[config.mk]
export PLATFORM = ihp-sg13g2
export DESIGN_NAME = wb_mem_arbiter
export DESIGN_NICKNAME = d
export VERILOG_FILES = /design/src/rtl/wb_arb_pkg.sv /design/src/rtl/rr_arbiter.sv /design/src/rtl/wb_mem_arbiter.sv
export SDC_FILE = /design/constraint.sdc
export NUM_CORES = 1
export LEC_CHECK = 0
export ABC_AREA = 1
export BUFFER_PORTS_ARGS = -buffer_cell sg13g2_buf_2
export CAP_MARGIN = 20
export CORE_AREA = 20 20 255 258
export DETAILED_ROUTE_END_ITERATION = 12
export DIE_AREA = 0 0 275 278
export PLACE_DENSITY = 0.48
export SYNTH_ARGS = -nofsm -noshare
export SYNTH_HDL_FRONTEND = slang
export SYNTH_SLANG_ARGS = --single-unit
[constraint.sdc]
create_clock -name clk -period 0.8 [get_ports clk]
set_clock_uncertainty 0.1 [all_clocks]
set_input_delay 0.12 -clock clk [delete_from_list [all_inputs] [get_ports clk]]
set_output_delay 0.12 -clock clk [all_outputs]
set_load 0.05 [all_outputs]
[src/rtl/wb_arb_pkg.sv]
// Shared types and constant helpers for the Wishbone DRAM-port arbiter.
// The optional stall watchdog is enabled by defining WB_ARB_TIMEOUT_EN.
package wb_arb_pkg;

    typedef enum logic {
        IDLE = 1'b0,
        BUSY = 1'b1
    } arb_state_t;

    // Ceiling log2, usable in constant expressions.
    function automatic int clog2(input int value);
        int result;
        int v;
        result = 0;
        v = value - 1;
        while (v > 0) begin
            result = result + 1;
            v = v >> 1;
        end
        return result;
    endfunction

    // Width of a master index; never zero so a single-master build still has a legal vector.
    function automatic int idx_w(input int num_masters);
        return (num_masters > 1) ? clog2(num_masters) : 1;
    endfunction

endpackage

[src/rtl/rr_arbiter.sv]
// Pure combinational round-robin pick: the first requester strictly after the
// last-granted index wins, wrapping around; result is one-hot plus its index.
module rr_arbiter
    import wb_arb_pkg::*;
#(
    parameter  int N     = 2,
    localparam int IDX_W = idx_w(N)
) (
    input  logic [N-1:0]     req_i,
    input  logic [IDX_W-1:0] last_i,
    output logic [N-1:0]     grant_o,
    output logic [IDX_W-1:0] grant_idx_o
);

    logic [IDX_W:0] rot_amt;
    logic [IDX_W:0] back_amt;
    logic [N-1:0]   rot_req;
    logic [N-1:0]   rot_gnt;

    // Rotate so the master after last_i sits at bit 0, take the lowest set
    // bit, then rotate the single bit back into master numbering.
    always_comb begin
        rot_amt  = (IDX_W+1)'(last_i) + (IDX_W+1)'(1);
        back_amt = (IDX_W+1)'(N) - rot_amt;
        rot_req  = N'({req_i, req_i} >> rot_amt);
        rot_gnt  = rot_req & (~rot_req + N'(1));
        grant_o  = N'({rot_gnt, rot_gnt} >> back_amt);
    end

    always_comb begin
        grant_idx_o = '0;
        for (int i = 0; i < N; i++) begin
            if (grant_o[i]) begin
                grant_idx_o = IDX_W'(i);
            end
        end
    end

endmodule

[src/rtl/wb_mem_arbiter.sv]
// N-master to 1-slave classic Wishbone arbiter for the 128-bit DRAM user port.
// Round-robin, burst-holding grant; define WB_ARB_TIMEOUT_EN for the stall watchdog.
module wb_mem_arbiter
    import wb_arb_pkg::*;
#(
    parameter  int NUM_MASTERS = 2,
    parameter  int ADDR_W      = 32,
    parameter  int DATA_W      = 128,
    parameter  int TIMEOUT     = 1024,
    localparam int SEL_W       = DATA_W / 8
) (
    input  logic                          clk,
    input  logic                          rst,
    input  logic [NUM_MASTERS*ADDR_W-1:0] m_adr_i,
    input  logic [NUM_MASTERS*DATA_W-1:0] m_dat_i,
    output logic [DATA_W-1:0]             m_dat_o,
    input  logic [NUM_MASTERS-1:0]        m_we_i,
    input  logic [NUM_MASTERS*SEL_W-1:0]  m_sel_i,
    input  logic [NUM_MASTERS-1:0]        m_stb_i,
    input  logic [NUM_MASTERS-1:0]        m_cyc_i,
    output logic [NUM_MASTERS-1:0]        m_ack_o,
    output logic [NUM_MASTERS-1:0]        m_err_o,
    output logic [ADDR_W-1:0]             s_adr_o,
    output logic [DATA_W-1:0]             s_dat_o,
    output logic                          s_we_o,
    output logic [SEL_W-1:0]              s_sel_o,
    output logic                          s_stb_o,
    output logic                          s_cyc_o,
    input  logic [DATA_W-1:0]             s_dat_i,
    input  logic                          s_ack_i,
    input  logic                          s_err_i,
    output logic [NUM_MASTERS-1:0]        grant_o
);

    localparam int IDX_W = idx_w(NUM_MASTERS);

    arb_state_t             state_q, state_d;
    logic [NUM_MASTERS-1:0] grant_q, grant_d;
    logic [IDX_W-1:0]       gidx_q, gidx_d;
    logic [IDX_W-1:0]       last_q, last_d;

    logic [NUM_MASTERS-1:0] rr_grant;
    logic [IDX_W-1:0]       rr_idx;

    logic                   cyc_g;
    logic                   stb_g;
    logic                   we_g;
    logic [ADDR_W-1:0]      adr_g;
    logic [DATA_W-1:0]      dat_g;
    logic [SEL_W-1:0]       sel_g;
    logic                   timeout_hit;

    logic [ADDR_W-1:0]      adr_term [NUM_MASTERS];
    logic [DATA_W-1:0]      dat_term [NUM_MASTERS];
    logic [SEL_W-1:0]       sel_term [NUM_MASTERS];

    rr_arbiter #(
        .N (NUM_MASTERS)
    ) u_rr (
        .req_i       (m_cyc_i),
        .last_i      (last_q),
        .grant_o     (rr_grant),
        .grant_idx_o (rr_idx)
    );

    // AND-OR mux on the one-hot grant; grant is all-zero outside BUSY so the slave side idles at 0.
    for (genvar gi = 0; gi < NUM_MASTERS; gi++) begin : g_mux
        assign adr_term[gi] = m_adr_i[gi*ADDR_W +: ADDR_W] & {ADDR_W{grant_q[gi]}};
        assign dat_term[gi] = m_dat_i[gi*DATA_W +: DATA_W] & {DATA_W{grant_q[gi]}};
        assign sel_term[gi] = m_sel_i[gi*SEL_W +: SEL_W]   & {SEL_W{grant_q[gi]}};
    end

    always_comb begin
        adr_g = '0;
        dat_g = '0;
        sel_g = '0;
        for (int i = 0; i < NUM_MASTERS; i++) begin
            adr_g = adr_g | adr_term[i];
            dat_g = dat_g | dat_term[i];
            sel_g = sel_g | sel_term[i];
        end
    end

    assign cyc_g = |(m_cyc_i & grant_q);
    assign stb_g = |(m_stb_i & grant_q);
    assign we_g  = |(m_we_i  & grant_q);

`ifdef WB_ARB_TIMEOUT_EN
    localparam int CNT_W = clog2(TIMEOUT + 1);

    logic [CNT_W-1:0] cnt_q, cnt_d;

    // Counts strobed cycles still waiting on the slave; any response or release restarts it.
    always_comb begin
        cnt_d = cnt_q;
        if ((state_q != BUSY) || s_ack_i || s_err_i || timeout_hit) begin
            cnt_d = '0;
        end else if (stb_g) begin
            cnt_d = cnt_q + CNT_W'(1);
        end
    end

    assign timeout_hit = (state_q == BUSY) && (cnt_q == CNT_W'(TIMEOUT));

    always_ff @(posedge clk or posedge rst) begin
        if (rst) begin
            cnt_q <= '0;
        end else begin
            cnt_q <= cnt_d;
        end
    end
`else
    logic unused_timeout;

    assign unused_timeout = ^TIMEOUT;
    assign timeout_hit    = 1'b0;
`endif

    always_comb begin
        state_d = state_q;
        grant_d = grant_q;
        gidx_d  = gidx_q;
        last_d  = last_q;
        case (state_q)
            IDLE: begin
                if (|m_cyc_i) begin
                    grant_d = rr_grant;
                    gidx_d  = rr_idx;
                    state_d = BUSY;
                end
            end
            BUSY: begin
                // Owner keeps the bus for its whole cycle; release forces one idle bubble.
                if (!cyc_g || timeout_hit) begin
                    grant_d = '0;
                    last_d  = gidx_q;
                    state_d = IDLE;
                end
            end
            default: begin
                state_d = IDLE;
                grant_d = '0;
            end
        endcase
    end

    always_ff @(posedge clk or posedge rst) begin
        if (rst) begin
            state_q <= IDLE;
            grant_q <= '0;
            gidx_q  <= '0;
            last_q  <= IDX_W'(NUM_MASTERS - 1);
        end else begin
            state_q <= state_d;
            grant_q <= grant_d;
            gidx_q  <= gidx_d;
            last_q  <= last_d;
        end
    end

    assign s_adr_o = adr_g;
    assign s_dat_o = dat_g;
    assign s_sel_o = sel_g;
    assign s_we_o  = we_g;
    assign s_cyc_o = cyc_g & ~timeout_hit;
    assign s_stb_o = stb_g & ~timeout_hit;

    // Responses reach only the owner, and only while it still holds cyc.
    assign m_ack_o = grant_q & {NUM_MASTERS{s_ack_i & cyc_g & ~timeout_hit}};
    assign m_err_o = grant_q & {NUM_MASTERS{(s_err_i & cyc_g) | timeout_hit}};
    assign m_dat_o = s_dat_i;
    assign grant_o = grant_q;

endmodule

## Word level (Yosys, flattened, before mapping)

Cells that the tools add are included.

| operators by class | value |
|---|---|
| add/sub/neg operators | 3 |
| multiply operators | 0 |
| divide/modulo/power cells | 0 |
| $lt $le $gt $ge | 0 |
| eq/ne operators | 2 |
| shift-type cells | 2 |
| multiplexer cells | 7 |
| bitwise gates (word level) | 20 |
| reduce and logical (&&, ||, !) cells | 7 |

Operators by type and width:

| operator | number |
|---|---|
| $and A128 B128 Y128 | 2 |
| $or A128 B128 Y128 | 1 |
| $and A32 B32 Y32 | 2 |
| $and A16 B16 Y16 | 2 |
| $or A32 B32 Y32 | 1 |
| $or A16 B16 Y16 | 1 |
| $and A2 B2 Y2 | 6 |
| $reduce_or A2 Y1 | 4 |
| $shr A4 B2 Y2 | 2 |
| $reduce_and A2 Y1 | 3 |
| $mux W2 | 2 |
| $ne A2 B2 Y1 const B | 2 |
| $pmux W2 S2 | 1 |
| $mux W1 | 3 |
| $add A1 B1 Y2 const B | 1 |
| $add A2 B1 Y2 const B | 1 |
| $and A1 B1 Y1 | 2 |
| $not A1 Y1 | 2 |
| $not A2 Y2 | 1 |
| $pmux W1 S2 | 1 |
| $sub A2 B2 Y2 const A | 1 |

| storage, ports and cells | value |
|---|---|
| bits in registers | 5 |
| bits in latches | 0 |
| bits in writable memories | 0 |
| memory bits (read-only) | 0 |
| input bits | 490 |
| output and inout port bits | 313 |
| logic and storage cells | 45 |
| memories kept | 0 |

## Longest topological paths before layout

Gate-level depths: netlist of the first run.

| depth | value |
|---|---|
| word-level depth | 8 |
| depth in mapped cells | 5 |
| mapped depth without buffers | 5 |

## By module

From an unflattened synthesis of the first run, not the netlist that was laid out.

| unflattened totals | value |
|---|---|
| cells, all modules | 744 |
| area total of the unflattened synthesis | 6085.5 µm² |

Modules (own cells, without submodules):

| module | instances | cells each | area each (µm²) | seq. area each (µm²) |
|---|---|---|---|---|
| wb_mem_arbiter | 1 | 738 | 6023.8 | 244.9 |
| rr_arbiter | 1 | 6 | 61.7 | 0.0 |

## Worst setup path before layout of the first run

No wires, ideal clock.

| path | value |
|---|---|
| path kind | reg2out |
| start | register grant_q[0] (netlist: grant_o[0]) |
| end | output port m_ack_o[0] |
| arrival | 1280 ps |
| required time | 580 ps |
| path slack | -700 ps |
| stages on the path, launching flop included | 6 |
| path buffers | 1 |
| cell sequence | dfrbpq_1 -> buf_8 -> nand2_2 -> nand2_1 -> inv_2 -> nor3_1 |

| between the ends | value |
|---|---|
| longest elaborated chain between the ends | 4 |

Ends and longest elaborated chain:

| element | RTL line | source |
|---|---|---|
| start, declared | wb_mem_arbiter.sv:38 | `logic [NUM_MASTERS-1:0] grant_q, grant_d;` |
| start signal, assigned | wb_mem_arbiter.sv:155 | `grant_q <= grant_d;` |
| $and A2 B2 Y2 | wb_mem_arbiter.sv:84 | `assign cyc_g = \|(m_cyc_i & grant_q);` |
| $reduce_or A2 Y1 | wb_mem_arbiter.sv:84 |  |
| net s_cyc_o | wb_mem_arbiter.sv:28 | `output logic s_cyc_o,` |
| $and A1 B1 Y1 | wb_mem_arbiter.sv:169 | `assign m_ack_o = grant_q & {NUM_MASTERS{s_ack_i & cyc_g & ~timeout_hit}};` |
| $and A2 B2 Y2 | wb_mem_arbiter.sv:169 |  |
| end, declared | wb_mem_arbiter.sv:21 | `output logic [NUM_MASTERS-1:0] m_ack_o,` |

The timed path passes the listed nets, and every way through them passes these cells.

## Worst setup path in the final report of the first run

| path | value |
|---|---|
| start | register grant_q[1] (netlist: grant_o[1]) |
| end | output port s_dat_o[56] |

| between the ends | value |
|---|---|
| longest elaborated chain between the ends | 2 |

Ends and longest elaborated chain:

| element | RTL line | source |
|---|---|---|
| $and A128 B128 Y128 | wb_mem_arbiter.sv:69 | `assign dat_term[gi] = m_dat_i[gi*DATA_W +: DATA_W] & {DATA_W{grant_q[gi]}};` |
| $or A128 B128 Y128 | wb_mem_arbiter.sv:79 | `dat_g = dat_g \| dat_term[i];` |
| end, declared | wb_mem_arbiter.sv:24 | `output logic [DATA_W-1:0] s_dat_o,` |

Every way passes these cells.

==> flow_summary.json, run 1 <==
{
  "switching_power_mw": 10.3,
  "gp_congestion": 0.631,
  "rsz0062_at_grt": "yes",
  "post-route-period-util": 1.42,
  "overflow": 0,
  "synth_common_cells": "inv_1, nand2_1, o21ai_1",
  "clk_pin_slew_ns": 0.02,
  "netlist.area_leader.share": 0.278,
  "placed_area_mm2": 0.0106,
  "power_density_mw_per_mm2": 1450,
  "synth_comb_area_leader": "buffers and inverters",
  "cts_sinks": 5,
  "fin_crit_ns": 1.14,
  "final_cells": 1227,
  "drt-total-wl_mm": 40.7,
  "path_max_fanout": 7,
  "synthMuxAreaShare": 0,
  "synthCells": 739,
  "numCtsBuffers": 3,
  "cp-end-kind": "output port",
  "synth_flop_cell": "dfrbpq_1",
  "crit_arrival_ns": 0.92,
  "coreArea_mm2": 0.0550,
  "timing.rr.start": "grant_o[0]",
  "syn_area_mm2": 0.00594,
  "p_clk_frac": 0.020,
  "clock_latency_ns": 0.12,
  "drc": 0,
  "ys_ff_latch": 5,
  "finalSetupViolCount": 188,
  "detail-route-antenna-nets": 0,
  "initial_utilization": 0.108,
  "avgSynthCellArea_um2": 8.04,
  "startpoint_type": "register",
  "n_antenna_cell": 0,
  "cts-root-buf": "buf_8",
  "relSlewSlack": 0.927,
  "pre_cts_slack_ns": -0.257,
  "hold_viol": 0,
  "max_freq_mhz": 877,
  "p_comb_frac": 0.950,
  "synth.yosys.seq_area_share": 0.0412,
  "track_usage": 0.0657,
  "critPathLaunch": "grant_o[1]",
  "wl_per_cell_um": 33.2,
  "fp.dieH_um": 278,
  "drt_pass1_iterations": 4,
  "critical_path_class": "register to output port",
  "final.setup.worst_slack_ns": -0.340,
  "grt_pass1_wl_mm": 54.3,
  "synth_simple_gate_area_share": 0.243,
  "portBuffers": 546,
  "worstHoldPathType": "primary input to output port",
  "htreeDepth": 1,
  "yosysWarnings": 1,
  "drtIter0Drc": 301,
  "synth_most_common_cell": "inv_1",
  "die_area_mm2": 0.0765,
  "peakVddDrop_mv": 40.8,
  "internal-power_mw": 8.42,
  "dp_hpwl_mm": 36.8,
  "slew_violations": 0,
  "synth_top_cell_by_area": "o21ai_1",
  "die_w_um": 275,
  "hold_start": "s_dat_i[100]",
  "status": "finished, violations left",
  "drv_fanout": 0,
  "cts_hold_buf": 0,
  "violations": "setup timing",
  "drive_above_1_share": 0.552,
  "rows": 62,
  "required_ns": 0.58,
  "maxCapViolCount": 0,
  "antenna_found_initial": 0,
  "fin_area_mm2": 0.0130,
  "dp.cells": 1217,
  "p_leak_nw": 2750,
  "p_sw_frac": 0.550,
  "pwr-share-seq": 0.030,
  "nNetsFinal": 1718,
  "viasPerCell": 4.78,
  "worst_slew_pin_slew_ns": 0.184,
  "first_global_vias": 6241,
  "clockBufferDepth": 2,
  "synth-compound-area-share": 0.278,
  "nWellTaps": 0,
  "synth_nets": 1229,
  "synth_cell_type_count": 15,
  "area_delta_synth_final_pct": 118,
  "synth.area.top_cells": "o21ai_1, nand2_1, inv_1, buf_1, buf_8",
  "vias": 5859,
  "cts_tree": "done",
  "grt_max_degree": 9,
  "io_pins": 803,
  "synthXorXnorAreaFrac": 0
}
## per-layer routing
| metal | up-vias | GRT usage | routed length (um) |
|---|---|---|---|
| Metal2 | 2740 | 0.155 | 21500 |
| Metal5 | - | 0 | 0 |
| Metal3 | 82 | 0.111 | 18600 |
| Metal4 | 0 | 0.000905 | 625 |
| Metal1 | 3037 | - | - |
## placed cells by master (no fill, tap or decap)
cell        n
nor2_1      2
buf_2     376
nand3_1     3
inv_1     187
buf_16     19
buf_1      23
nor3_2      4
inv_4       2
nor2_2      1
o21ai_1   182
buf_4     178
dfrbpq_2    2
buf_8      59
dfrbpq_1    3
nand2_1   150
nand2_2    36
## path summary, 6_finish.rpt
check	end	slack [ns]	cells after the start
min	m_dat_o[100]	0.14	0
max reg2reg	last_q	-0.14	6
max	s_dat_o[56]	-0.34	7
min reg2reg	last_q	0.18	1
min in group asynchronous	grant_o[1]	0.21	2
max in group asynchronous	gidx_q	0.37	2
## state kept, by name, summed over array words and instances, names as in the netlist
register / flops
state_q: 1
last_q: 1
grant_o: 2
gidx_q: 1
## through the flow
| step | power, mW | util | hold slack, ns | TNS (ns) |
|---|---|---|---|---|
| 6_report | 18.7 | 0.235 | 0.140 | -52.34 |
| 5_1_grt | 19.7 | 0.235 | 0.140 | -67.54 |
| 4_1_cts | 18.0 | 0.227 | 0.140 | -58.93 |
| 3_5_place_dp | 14.6 | 0.193 | 0.140 | -36.28 |
| 3_3_place_gp | 14.7 | 0.193 | 0.140 | -35.41 |
| 2_1_floorplan | 10.1 | - | 0.158 | -65.43 |
## power by group through the flow
| stage | Combinational [mW] | Sequential, mW | Clock, mW |
|---|---|---|---|
| CTS | 17.1 | 0.571 | 0.372 |
| detailed placement | 14.1 | 0.569 | 0 |
| global route | 18.7 | 0.582 | 0.384 |
| finish | 17.8 | 0.569 | 0.366 |
| global placement | 14.1 | 0.570 | 0 |
| floorplan | 9.48 | 0.618 | 0 |
## critical path, cell delays in order (launching register included)
cell	delay, ns
dfrbpq_2	0.19
inv_4	0.04
buf_16	0.08
buf_4	0.08
buf_16	0.07
buf_2	0.08
o21ai_1	0.10
buf_4	0.16
## cell type report
class / instances / area, um^2
Fill cell: 3995 / 42100
Timing Repair Buffer: 652 / 8340
Multi-Input combinational cell: 378 / 3250
Inverter: 188 / 1030
Sequential cell: 5 / 249
Clock buffer: 3 / 70.8
Clock inverter: 1 / 5.44
## logic make-up (layout without fill, tap and decap cells)
| group | Yosys count | after routing |
|---|---|---|
| AND/OR/NAND/NOR | 196 | 196 |
| flip-flops | 5 | 5 |
| buffers and inverters | 356 | 844 |
| AO/OA/AOI/OAI | 182 | 182 |
## what timing repair did
item                                    CTS  global route
setup buffers                             3             3
pin swaps                                16            23
resized for setup                       270            55
endpoints found under the setup margin  188           190
gates cloned                              0             0
(Power assumes the default switching activity.)
==> inputs of run 2 (changes only) <==
--- a/config.mk
+++ b/config.mk
@@ -5,13 +5,12 @@
 export SDC_FILE = /design/constraint.sdc
 export NUM_CORES = 1
 export LEC_CHECK = 0
-export ABC_AREA = 1
 export BUFFER_PORTS_ARGS = -buffer_cell sg13g2_buf_2
 export CAP_MARGIN = 20
-export CORE_AREA = 20 20 255 258
+export CORE_AREA = 20 20 257 260
 export DETAILED_ROUTE_END_ITERATION = 12
-export DIE_AREA = 0 0 275 278
-export PLACE_DENSITY = 0.48
+export DIE_AREA = 0 0 277 280
+export PLACE_DENSITY = 0.45
 export SYNTH_ARGS = -nofsm -noshare
 export SYNTH_HDL_FRONTEND = slang
 export SYNTH_SLANG_ARGS = --single-unit
==> run 2 against run 1 <==
Net effect: the run still ends with setup timing unresolved; synthesized area decreased by 20%; worst setup slack got worse by 0.031 ns; cell count decreased by 13%; count of clock-buffer cells in the layout unchanged; critical endpoint is now s_adr_o[17]; largest cell class unchanged; largest power group unchanged; highest routed layer unchanged.
==> flow_summary.json, run 2 <==
{
  "syn_area_mm2": 0.00476,
  "cts-root-buf": "buf_8",
  "synth_nets": 1048,
  "drtIter0Drc": 262,
  "peakVddDrop_mv": 39.8,
  "finalSetupViolCount": 189,
  "power_density_mw_per_mm2": 1940,
  "max_freq_mhz": 854,
  "final_cells": 1062,
  "final_common_cell": "buf_2",
  "post-route-period-util": 1.46,
  "detail-route-antenna-nets": 0,
  "slew_violations": 0,
  "nWellTaps": 0,
  "synthCells": 558,
  "synth_common_cells": "inv_1, a22oi_1, buf_1",
  "die_w_um": 277,
  "crit_path_frequent_cell": "buf_16",
  "relSlewSlack": 0.927,
  "worstSetupEndpoint": "s_adr_o[17]",
  "htreeDepth": 1,
  "rsz0062_at_grt": "yes",
  "p_sw_frac": 0.484,
  "hold_viol": 0,
  "synth_cell_type_count": 18,
  "critPathLaunch": "grant_o[0]",
  "switching_power_mw": 13.1,
  "overflow": 0,
  "drt-total-wl_mm": 40.4,
  "violations": "setup timing",
  "cts_sinks": 5,
  "rr_worst_depth": 7,
  "p_leak_nw": 2790,
  "first_global_vias": 5778,
  "portBuffers": 546,
  "viasPerCell": 5.10,
  "metal3WireLength_mm": 19.5,
  "p_clk_frac": 0.014,
  "grt_pass1_wl_mm": 52.5,
  "cts_hold_buf": 0,
  "final_core_util": 0.252,
  "wl_metal2_mm": 20.6,
  "timing.rr.start": "grant_o[0]",
  "wl_per_cell_um": 38.1,
  "io_pins": 803,
  "dp.cells": 1047,
  "clk_pin_slew_ns": 0.02,
  "path_max_fanout": 7,
  "cp_cell_sequence": "buf_16 > buf_16 > buf_16 > buf_8 > a22oi_1 > inv_2 > buf_8",
  "avgSynthCellArea_um2": 8.53,
  "ys_ff_latch": 5,
  "synth_flop_cell": "dfrbpq_1",
  "crit_arrival_ns": 0.95,
  "internal-power_mw": 14.0,
  "drv_fanout": 0,
  "r2r_slack_ns": -0.32,
  "area_delta_synth_final_pct": 194,
  "mostFrequentLayoutCells": "buf_2, buf_8, a22oi_1, inv_2, buf_4",
  "p_comb_frac": 0.963,
  "fin_setup_tns_ns": -52.63,
  "antenna_found_initial": 0,
  "n_antenna_cell": 0,
  "cp-end-kind": "output port",
  "synth.area.top_cells": "a22oi_1, inv_1, buf_1, buf_2, dfrbpq_1",
  "r2r-end": "last_q",
  "synth_top_cell_by_area": "a22oi_1",
  "final.setup.worst_slack_ns": -0.371,
  "grt_max_degree": 9,
  "worstHoldPathType": "primary input to output port",
  "track_usage": 0.0622,
  "required_ns": 0.58,
  "hold_start": "s_dat_i[101]",
  "synth_most_common_cell": "inv_1",
  "status": "finished, violations left",
  "drt_pass1_iterations": 4,
  "die_area_mm2": 0.0776,
  "ys_area_mm2": 0.00475,
  "clock_latency_ns": 0.12,
  "critPathBufInv": 6,
  "cts_tree": "done",
  "largest_register_ffs": 2,
  "synth.yosys.seq_area_share": 0.0515,
  "fin_crit_ns": 1.17,
  "startpoint_type": "register",
  "worst_slew_pin_slew_ns": 0.182,
  "power_mw": 27.1,
  "drive_above_1_share": 0.782,
  "cp_num_cells": 7,
  "maxCapViolCount": 0,
  "pwr-share-seq": 0.023,
  "numCtsBuffers": 3,
  "nNetsFinal": 1553,
  "yosysWarnings": 1,
  "netlist.area_leader.share": 0.409,
  "slowest_delay_ns": 0.22,
  "dp_hpwl_mm": 35.2,
  "vias": 5421,
  "wl_metal4_um": 382,
  "coreArea_mm2": 0.0555,
  "clockBufferDepth": 2,
  "drc": 0,
  "rows": 62,
  "crit_family": "buffers and inverters",
  "gp_congestion": 0.620,
  "fp.dieH_um": 280,
  "crit_slowest_cell": "dfrbpq_2",
  "initial_utilization": 0.0858,
  "critical_path_class": "register to output port"
}
run 2: changes by cell type in the layout (fill, tap and decap cells not counted), moves of 17 or more:
cell	change
a22oi_1	+179
buf_4	-135
buf_8	+122
inv_2	+179
buf_16	+17
nand2_2	-34
inv_1	-182
o21ai_1	-181
nand2_1	-150
run 2: layout make-up:
type / instances / area, um^2
inverter: 183 / 1320
timing repair buffer: 669 / 10100
multi-input combinational: 201 / 2200
fill: 3839 / 41500
clock buffer: 3 / 70.8
sequential: 5 / 249
clock inverter: 1 / 5.44
run 2: worst reg2reg max path: stages (launching register included):
cell and delay [ns]:
dfrbpq_2 0.22, buf_16 0.10, buf_2 0.08, buf_8 0.07, a22oi_1 0.13, buf_2 0.12, nand2_2 0.05, mux2_1 0.13
run 2: through the flow:
stage	area (um^2)	setup WS, ns	hold slack, ns
floorplan	5470	-0.176	0.136
global placement	10200	-0.306	0.140
detailed placement	10200	-0.461	0.140
CTS	13100	-0.370	0.140
global route	14000	-0.411	0.140
finish	14000	-0.371	0.140
run 2: per-layer routing:
layer / vias up / GRT usage / part of all wire
Metal2: 2623 / 0.139 / 0.51
Metal5: - / 0 / 0
Metal1: 2722 / - / -
Metal4: 0 / 0.000842 / 0.0094
Metal3: 76 / 0.111 / 0.48
run 2: timing repair:
action / 4_1_cts / 5_1_grt
gates resized for setup: 363 / 78
endpoints found under the setup margin: 189 / 190
pin swaps: 34 / 45
setup buffers: 6 / 6
run 2: worst min path at each step:
stage                         to  slack [ns]  cells past startpoint
finish              m_dat_o[101]        0.14                      0
global route         m_dat_o[80]        0.14                      0
CTS                 m_dat_o[102]        0.14                      0
detailed placement  m_dat_o[102]        0.14                      0
global placement    m_dat_o[102]        0.14                      0
floorplan                state_q        0.14                      2
run 2: power by group through the flow:
stage	clock, mW	sequential (mW)	combinational (mW)
final	0.377	0.623	26.1
after global routing	0.396	0.637	27.2
after CTS	0.379	0.610	23.9
after detailed placement	0	0.596	17.7
after global placement	0	0.593	17.7
after floorplan	0	0.658	12.2
run 2: logic make-up after synthesis:
| family | Yosys count | share of synthesized area |
|---|---|---|
| AND/OR/NAND/NOR | 13 | 0.0237 |
| AO/OA/AOI/OAI | 186 | 0.423 |
| buffers and inverters | 352 | 0.494 |
| flip-flops | 5 | 0.0515 |
| multiplexers | 2 | 0.00764 |
==> inputs of run 3 (changes only) <==
--- a/config.mk
+++ b/config.mk
@@ -14,3 +14,4 @@
 export SYNTH_ARGS = -nofsm -noshare
 export SYNTH_HDL_FRONTEND = slang
 export SYNTH_SLANG_ARGS = --single-unit
+export TNS_END_PERCENT = 10
==> run 3 against run 2 <==
Net effect: the flow still finishes with violations (setup timing); count of clock-buffer cells in the layout is the same; worst hold slack unchanged; critical endpoint is now s_dat_o[38]; fmax decreased by 0.18%; clock power fell by 3%; die area did not move; worst setup slack lost 0.0021 ns; via count up 0.90%; non-clock buffer count decreased by 20; register-to-register slack better by 0.10 ns; utilization down 2.3 points; cell count fell by 1.9%; first-iteration DRC count rose by 18%.
==> flow_summary.json, run 3 (same netlist as run 2, synthesis figures left out) <==
{
  "status": "finished, violations left",
  "violations": "setup timing",
  "mostFrequentLayoutCells": "buf_2, a22oi_1, buf_8, inv_1, buf_4",
  "cp_cell_sequence": "buf_16 > buf_1 > buf_8 > buf_8 > a22oi_1 > inv_1 > buf_4",
  "crit_slowest_cell": "dfrbpq_2",
  "crit_path_frequent_cell": "buf_8",
  "maxCapViolCount": 0,
  "first_global_vias": 5775,
  "cts-root-buf": "buf_8",
  "critical_path_class": "register to output port",
  "drtIter0Drc": 308,
  "vias": 5470,
  "drv_fanout": 0,
  "cts_tree": "done",
  "internal-power_mw": 11.8,
  "grt_max_degree": 9,
  "area_delta_synth_final_pct": 167,
  "hold_viol": 0,
  "htreeDepth": 1,
  "rows": 62,
  "clk_pin_slew_ns": 0.02,
  "antenna_found_initial": 0,
  "largest_register_ffs": 2,
  "gp_congestion": 0.648,
  "pwr-share-seq": 0.026,
  "switching_power_mw": 12.4,
  "numCtsBuffers": 3,
  "drt-total-wl_mm": 40.6,
  "whs_ns": 0.140,
  "relSlewSlack": 0.933,
  "whs_path_depth": 0,
  "cp_num_cells": 7,
  "p_clk_frac": 0.015,
  "startpoint_type": "register",
  "clock_latency_ns": 0.12,
  "p_leak_nw": 2830,
  "rr_worst_depth": 5,
  "cts_sinks": 5,
  "detail-route-antenna-nets": 0,
  "portBuffers": 546,
  "regArea_um2": 249,
  "finalSetupViolCount": 188,
  "fp.dieH_um": 280,
  "initial_utilization": 0.0858,
  "max_freq_mhz": 853,
  "worst_slew_pin_slew_ns": 0.169,
  "crit_family": "buffers and inverters",
  "n_antenna_cell": 0,
  "slew_violations": 0,
  "final.setup.worst_slack_ns": -0.373,
  "slowest_delay_ns": 0.23,
  "required_ns": 0.58,
  "drc": 0,
  "overflow": 0,
  "worstHoldPathType": "primary input to output port",
  "track_usage": 0.0623,
  "final_common_cell": "buf_2",
  "fill_cells": 3953,
  "coreArea_mm2": 0.0555,
  "rsz0062_at_grt": "yes",
  "cts_hold_buf": 0,
  "drive_above_1_share": 0.647,
  "crit_arrival_ns": 0.95,
  "p_sw_frac": 0.511,
  "multiInputGateArea_mm2": 0.00218,
  "nWellTaps": 0,
  "grt_pass1_wl_mm": 51.9,
  "viasPerCell": 5.25,
  "path_max_fanout": 7,
  "final_cells": 1042,
  "wl_per_cell_um": 38.9,
  "nNetsFinal": 1533,
  "power_density_mw_per_mm2": 1910,
  "peakVddDrop_mv": 60.1,
  "clockBufferDepth": 2,
  "die_area_mm2": 0.0776,
  "hold_start": "s_dat_i[112]",
  "fin_crit_ns": 1.17,
  "dp.cells": 1028,
  "p_comb_frac": 0.959,
  "drt_pass1_iterations": 4,
  "critPathBufInv": 6,
  "die_w_um": 277,
  "io_pins": 803,
  "critPathLaunch": "grant_o[1]",
  "post-route-period-util": 1.47,
  "dp_hpwl_mm": 35.7,
  "cp-end-kind": "output port",
  "timing.rr.start": "grant_o[1]"
}
[run 3: cell types whose count changed in the layout (fill, tap and decap cells not counted), sizes merged]
cell,change
buf,-20
[run 3: power groups by stage]
| stage | clock (mW) | sequential, mW | combinational, mW |
|---|---|---|---|
| floorplan | 0 | 0.654 | 11.0 |
| global placement | 0 | 0.629 | 16.6 |
| detailed placement | 0 | 0.629 | 16.6 |
| CTS | 0.372 | 0.628 | 21.9 |
| global route | 0.384 | 0.646 | 24.3 |
| finish | 0.366 | 0.631 | 23.2 |
[run 3: stage by stage]
stage / worst slack [ns] / util / setup TNS (ns) / cell area (um^2) / power [mW]
5_1_grt: -0.451 / 0.229 / -69.73 / 12700 / 25.3
2_1_floorplan: -0.227 / - / -36.58 / 4910 / 11.7
4_1_cts: -0.386 / 0.219 / -59.84 / 12100 / 22.9
3_3_place_gp: -0.324 / 0.173 / -46.30 / 9620 / 17.3
3_5_place_dp: -0.367 / 0.174 / -48.54 / 9640 / 17.3
6_report: -0.373 / 0.229 / -53.84 / 12700 / 24.2
[run 3: area by class of cell]
class                      count  area share
clock buffer                   3     0.00558
clock inverter                 1    0.000429
inverter                     183      0.0850
multi-input combinational    201       0.172
sequential                     5      0.0196
timing repair buffer         649       0.718
[run 3: worst paths after layout]
| path | end | slack [ns] |
|---|---|---|
| min reg2reg | gidx_q | 0.18 |
| min in group asynchronous | grant_o[1] | 0.25 |
| max | s_dat_o[38] | -0.37 |
| max in group asynchronous | grant_o[0] | 0.33 |
| max reg2reg | last_q | -0.22 |
| min | m_dat_o[112] | 0.14 |
[run 3: per-layer routing]
metal	part of all wire	wire [um]	GRT usage
Metal2	0.55	22200	0.153
Metal3	0.43	17300	0.0988
Metal4	0.023	921	0.00236
Metal5	0.0051	205	0.00124
[run 3: worst register-to-register path: cells and delay by family, from the launching register on]
kind	cells	stage delay [ns]
multiplexers	1	0.14
buffers and inverters	2	0.21
AND/OR/NAND/NOR	1	0.11
flip-flops	1	0.22
AO/OA/AOI/OAI	1	0.13
[run 3: what timing repair did]
item	in CTS	in global routing
setup buffers	4	6
pin swaps	10	13
setup endpoints to repair	188	189
resized for setup	341	55
